==> src/rtl/uart_tx_arbiter.sv <==
// Round-robin arbiter that shares one UART transmitter among NUM_CH byte FIFOs.
// Each grant pops one byte, strobes it into the transmitter, then follows busy until the byte has gone out.
module uart_tx_arbiter #(
  parameter int NUM_CH        = 4,
  parameter int IDW           = $clog2(NUM_CH),
  parameter int BUSY_WAIT_MAX = 15
) (
  input  logic                  clk,
  input  logic                  rst,
  input  logic [NUM_CH-1:0]     ch_empty,
  input  logic [NUM_CH*8-1:0]   ch_rdata,
  input  logic [NUM_CH-1:0]     ch_mask,
  output logic [NUM_CH-1:0]     ch_ren,
  input  logic                  busy,
  output logic [7:0]            data_in,
  output logic                  tx_enable,
  output logic [IDW-1:0]        grant_id,
  output logic                  grant_valid,
  output logic                  timeout_err
);

  typedef enum logic [2:0] {S_IDLE, S_POP, S_LOAD, S_WAITB, S_DRAIN} state_t;

  state_t            r_state, w_state_nxt;
  logic [IDW-1:0]    r_sel, w_sel_nxt;
  logic [IDW-1:0]    r_last_id, w_last_nxt;
  logic [7:0]        r_cnt, w_cnt_nxt;
  logic              r_timeout, w_timeout_nxt;
  logic [NUM_CH-1:0] w_req;
  logic [IDW-1:0]    w_pick, w_idx;
  logic              w_pick_vld;

  assign w_req = ~ch_empty & ch_mask;

  // Scan from the channel after the last one served so it gets lowest priority.
  always_comb begin
    w_pick     = '0;
    w_pick_vld = 1'b0;
    w_idx      = '0;
    for (int i = 1; i <= NUM_CH; i++) begin
      w_idx = IDW'((32'(r_last_id) + i) % NUM_CH);
      if (!w_pick_vld && w_req[w_idx]) begin
        w_pick     = w_idx;
        w_pick_vld = 1'b1;
      end
    end
  end

  always_ff @(posedge clk or posedge rst) begin
    if (rst) begin
      r_state   <= S_IDLE;
      r_sel     <= '0;
      r_last_id <= IDW'(NUM_CH - 1);
      r_cnt     <= '0;
      r_timeout <= 1'b0;
    end else begin
      r_state   <= w_state_nxt;
      r_sel     <= w_sel_nxt;
      r_last_id <= w_last_nxt;
      r_cnt     <= w_cnt_nxt;
      r_timeout <= w_timeout_nxt;
    end
  end

  always_comb begin
    w_state_nxt   = r_state;
    w_sel_nxt     = r_sel;
    w_last_nxt    = r_last_id;
    w_cnt_nxt     = r_cnt;
    w_timeout_nxt = 1'b0;
    case (r_state)
      S_IDLE: begin
        if (!busy && w_pick_vld) begin
          w_sel_nxt   = w_pick;
          w_state_nxt = S_POP;
        end
      end
      S_POP:  w_state_nxt = S_LOAD;
      S_LOAD: begin
        w_cnt_nxt   = '0;
        w_state_nxt = S_WAITB;
      end
      S_WAITB: begin
        if (busy) begin
          w_state_nxt = S_DRAIN;
        end else if (r_cnt == 8'(BUSY_WAIT_MAX - 1)) begin
          // Transmitter never started: the byte is dropped and arbitration moves on.
          w_timeout_nxt = 1'b1;
          w_last_nxt    = r_sel;
          w_state_nxt   = S_IDLE;
        end else begin
          w_cnt_nxt = r_cnt + 8'd1;
        end
      end
      S_DRAIN: begin
        if (!busy) begin
          w_last_nxt  = r_sel;
          w_state_nxt = S_IDLE;
        end
      end
      default: w_state_nxt = S_IDLE;
    endcase
  end

  always_comb begin
    ch_ren = '0;
    if (r_state == S_POP) ch_ren[r_sel] = 1'b1;
  end

  assign data_in     = (r_state == S_LOAD) ? ch_rdata[{r_sel, 3'b000} +: 8] : 8'hFF;
  assign tx_enable   = (r_state == S_LOAD);
  assign grant_id    = r_sel;
  assign grant_valid = (r_state != S_IDLE);
  assign timeout_err = r_timeout;

endmodule

==> config.mk <==
export PLATFORM = ihp-sg13g2
export DESIGN_NAME = uart_tx_arbiter
export DESIGN_NICKNAME = d
export VERILOG_FILES = /design/src/rtl/uart_tx_arbiter.sv
export SDC_FILE = /design/constraint.sdc
export NUM_CORES = 1
export LEC_CHECK = 0
export BUFFER_PORTS_ARGS = -buffer_cell sg13g2_buf_2
export CORE_MARGIN = 24
export CORE_UTILIZATION = 45
export DETAILED_ROUTE_END_ITERATION = 6
export GPL_ROUTABILITY_DRIVEN = 1
export PLACE_DENSITY_LB_ADDON = 0.15
export SETUP_SLACK_MARGIN = 0.4
export SYNTH_ARGS = -nofsm -noshare
export SYNTH_HDL_FRONTEND = slang
export SYNTH_SLANG_ARGS = --single-unit
==> constraint.sdc <==
create_clock -name clk -period 2.7 [get_ports clk]
set_input_delay 0.54 -clock clk [delete_from_list [all_inputs] [get_ports clk]]
set_output_delay 0.54 -clock clk [all_outputs]
set_load 0.005 [all_outputs]
==> impl_metrics.ini <==
[clock_network]
cts-buffers-inserted = 5
cts_tree = done
clkTransAtPathRegs_ps = 50
postCtsSetupRepairBufs = 0
clockBufferDepth = 2
cts_resized = 0
htree_num_levels = 2
clkSinkCount = 16
postCtsHoldBufs = 0
clock_latency_ps = 180
root_buffer = buf_2

[worst_setup_path]
rr_worst_depth = 6
cp-end-kind = output port
crit_fanout = 8
reg2reg_to = r_last_id[0]
regToRegSetupSlack_ps = 1360
critPathLaunchType = flip-flop
crit_chain = buf_1, mux4_1, nand2b_1, buf_2
r2r_start = r_state[2]
max_stage_delay_ps = 290
cp_data_required_time_ps = 2160
arrival_ps = 1190
cp_slowest_cell = dfrbpq_1
worstSetupPathType = flip-flop to output port

[detailed_routing]
vias = 1110
metal2_length_mm = 2.72
drtAntennaViolNets = 0
wl_metal3_mm = 2.44
route.detailed.drc = 0
wl_mm = 5.25
wire_per_inst_um = 27.9
dr_wl_metal4_um = 84
drt-initial-drc-count = 90
viasPerCell = 5.90
dr.pass1.iters = 4

[synthesis]
synth_compound_area_share_pct = 9.29
yosys_warnings = 1
synth_comb_area_leader = simple AND/OR/NAND/NOR gates
syn_area_um2 = 2110
synth.distinct_cells = 30
synth_xor_xnor_area_share_pct = 3.44
postSynthAreaPerCell_um2 = 17.1
synthMuxAreaShare_pct = 17.0
syn_inst = 123
synth-seq-cells = 16
syn_nets = 166
ys_seq_area_share_pct = 37.2
synth-simple-area-share_pct = 26.2

[finish]
final_cell_mix = buf_2 (64), dfrbpq_1 (16), nand2b_1 (14), inv_1 (10)
layout-drive-gt1-share_pct = 36.2
mostFrequentLayoutCell = buf_2
syn_to_final_growth_pct = 26.0
finalNetCount = 233
diodes = 0

[timing]
fmax_ghz = 0.577
hold_viol = 0
setup_viol = 0
worstMarginPinSlew_ps = 261
hold_slack_ps = 343
tns_ps = 0
finalClockSkew_ps = 3.14
min_period_ps = 1730
period_share_pct = 64.2
slew_viol_final = 0
drv_fanout = 0
slew_headroom_pct = 89.6
rsz0062_at_grt = no

[floorplan]
dieArea_um2 = 13600
taps = 0
die_y_um = 116
core-area_um2 = 4380
fp.dieW_um = 116
start_util_pct = 48.1
ioPinCount = 60
rows = 17

[pwr]
p_leak_nw = 122
cellPowerDensity_nw_per_um2 = 368
max-vdd-ir-drop_mv = 2.99

[grt]
grt_pass1_wl_mm = 8.04
first_global_vias = 1160
grt_usage_pct = 5.43
grt_start_max_net_pins = 9
grt_overflow = 0
grt_antenna_before_repair = 0

[min_path]
whs_path_depth = 1
hold_path_end = r_cnt[0]
hp-class = flip-flop to flip-flop
hp-start = r_cnt[0]

[status]
status = finished clean

[place]
hpwl_mm = 4.57
gp_congestion = 0.626
portBuffers = 59

[flow_run]
maxCapViolCount = 0
-- how the worst max path moves through the flow --
stage	startpoint	endpoint	slack, ps
2_1_floorplan	grant_id[0]	data_in[0]	1320
3_3_place_gp	grant_id[1]	data_in[2]	1200
3_5_place_dp	grant_id[1]	data_in[4]	1160
4_1_cts	grant_id[1]	data_in[4]	940
5_1_grt	grant_id[1]	data_in[4]	850
6_report	grant_id[1]	data_in[4]	970
-- critical path: cells and delay by family, from the launching register on --
kind | cells | cell delay, ps
flops | 1 | 290
mux | 1 | 290
buf+inv | 2 | 350
simple gates | 1 | 80
-- synthesized netlist by cell type (all sizes together) --
| cell type | number | area (µm²) |
|---|---|---|
| a21o | 2 | 25.4 |
| a21oi | 6 | 59.9 |
| a221oi | 3 | 43.5 |
| a22oi | 2 | 21.7 |
| and2 | 3 | 27.2 |
| buf | 7 | 90.7 |
| dfrbpq | 16 | 784 |
| inv | 10 | 54.4 |
| mux2 | 3 | 54.4 |
| mux4 | 8 | 305 |
| nand2 | 3 | 21.8 |
| nand2b | 14 | 127 |
| nand3 | 2 | 18.1 |
| nand3b | 4 | 50.8 |
| nand4 | 2 | 21.8 |
| nor2 | 7 | 50.8 |
| nor2b | 2 | 18.1 |
| nor3 | 7 | 70.8 |
| nor4 | 4 | 43.5 |
| o21ai | 5 | 45.4 |
| or2 | 2 | 20.0 |
| or3 | 4 | 52.6 |
| or4 | 2 | 29.0 |
| xnor2 | 5 | 72.6 |
-- power by group --
| part | switching (mW) | internal (mW) |
|---|---|---|
| registers | 0.0543 | 0.398 |
| clock network | 0.0476 | 0.0364 |
| logic | 0.178 | 0.263 |
-- layout make-up --
| cell class | instances | area [µm²] |
|---|---|---|
| flip-flops and latches | 16 | 784 |
| multi-input cells | 90 | 1180 |
| clock buffers | 5 | 45.4 |
| inverters | 10 | 54.4 |
| fillers | 243 | 1720 |
| repair buffers | 67 | 593 |
-- state kept, by name (all words and copies together) (netlist names) --
name         flops
r_cnt            8
r_state          3
r_last_id        2
timeout_err      1
grant_id         2
-- metrics by stage --
step	utilization [%]	instance area, µm²	setup WS (ps)	power (mW)	cells
global placement	59.6	2610	1200	0.883	183
floorplan	-	2110	1320	0.778	123
detailed placement	59.6	2610	1160	0.897	183
CTS	60.6	2660	944	0.984	188
finish	60.6	2660	966	0.977	188
global route	60.6	2660	850	1.04	188
-- metal layers --
metal	GRT usage (%)	share of wire, %	vias up
Metal5	0	0	-
Metal4	0	1.6	0
Metal3	8.88	47	23
Metal2	13.4	52	489
Metal1	-	-	598
-- cell families after synthesis --
kind of cell,Yosys count
muxes,11
buffers and inverters,17
AOI/OAI and AO/OA,18
xor gates and xnor gates,5
and+or+nand+nor,56
DFF,16
Note: power is estimated with default switching activity, not from simulation.
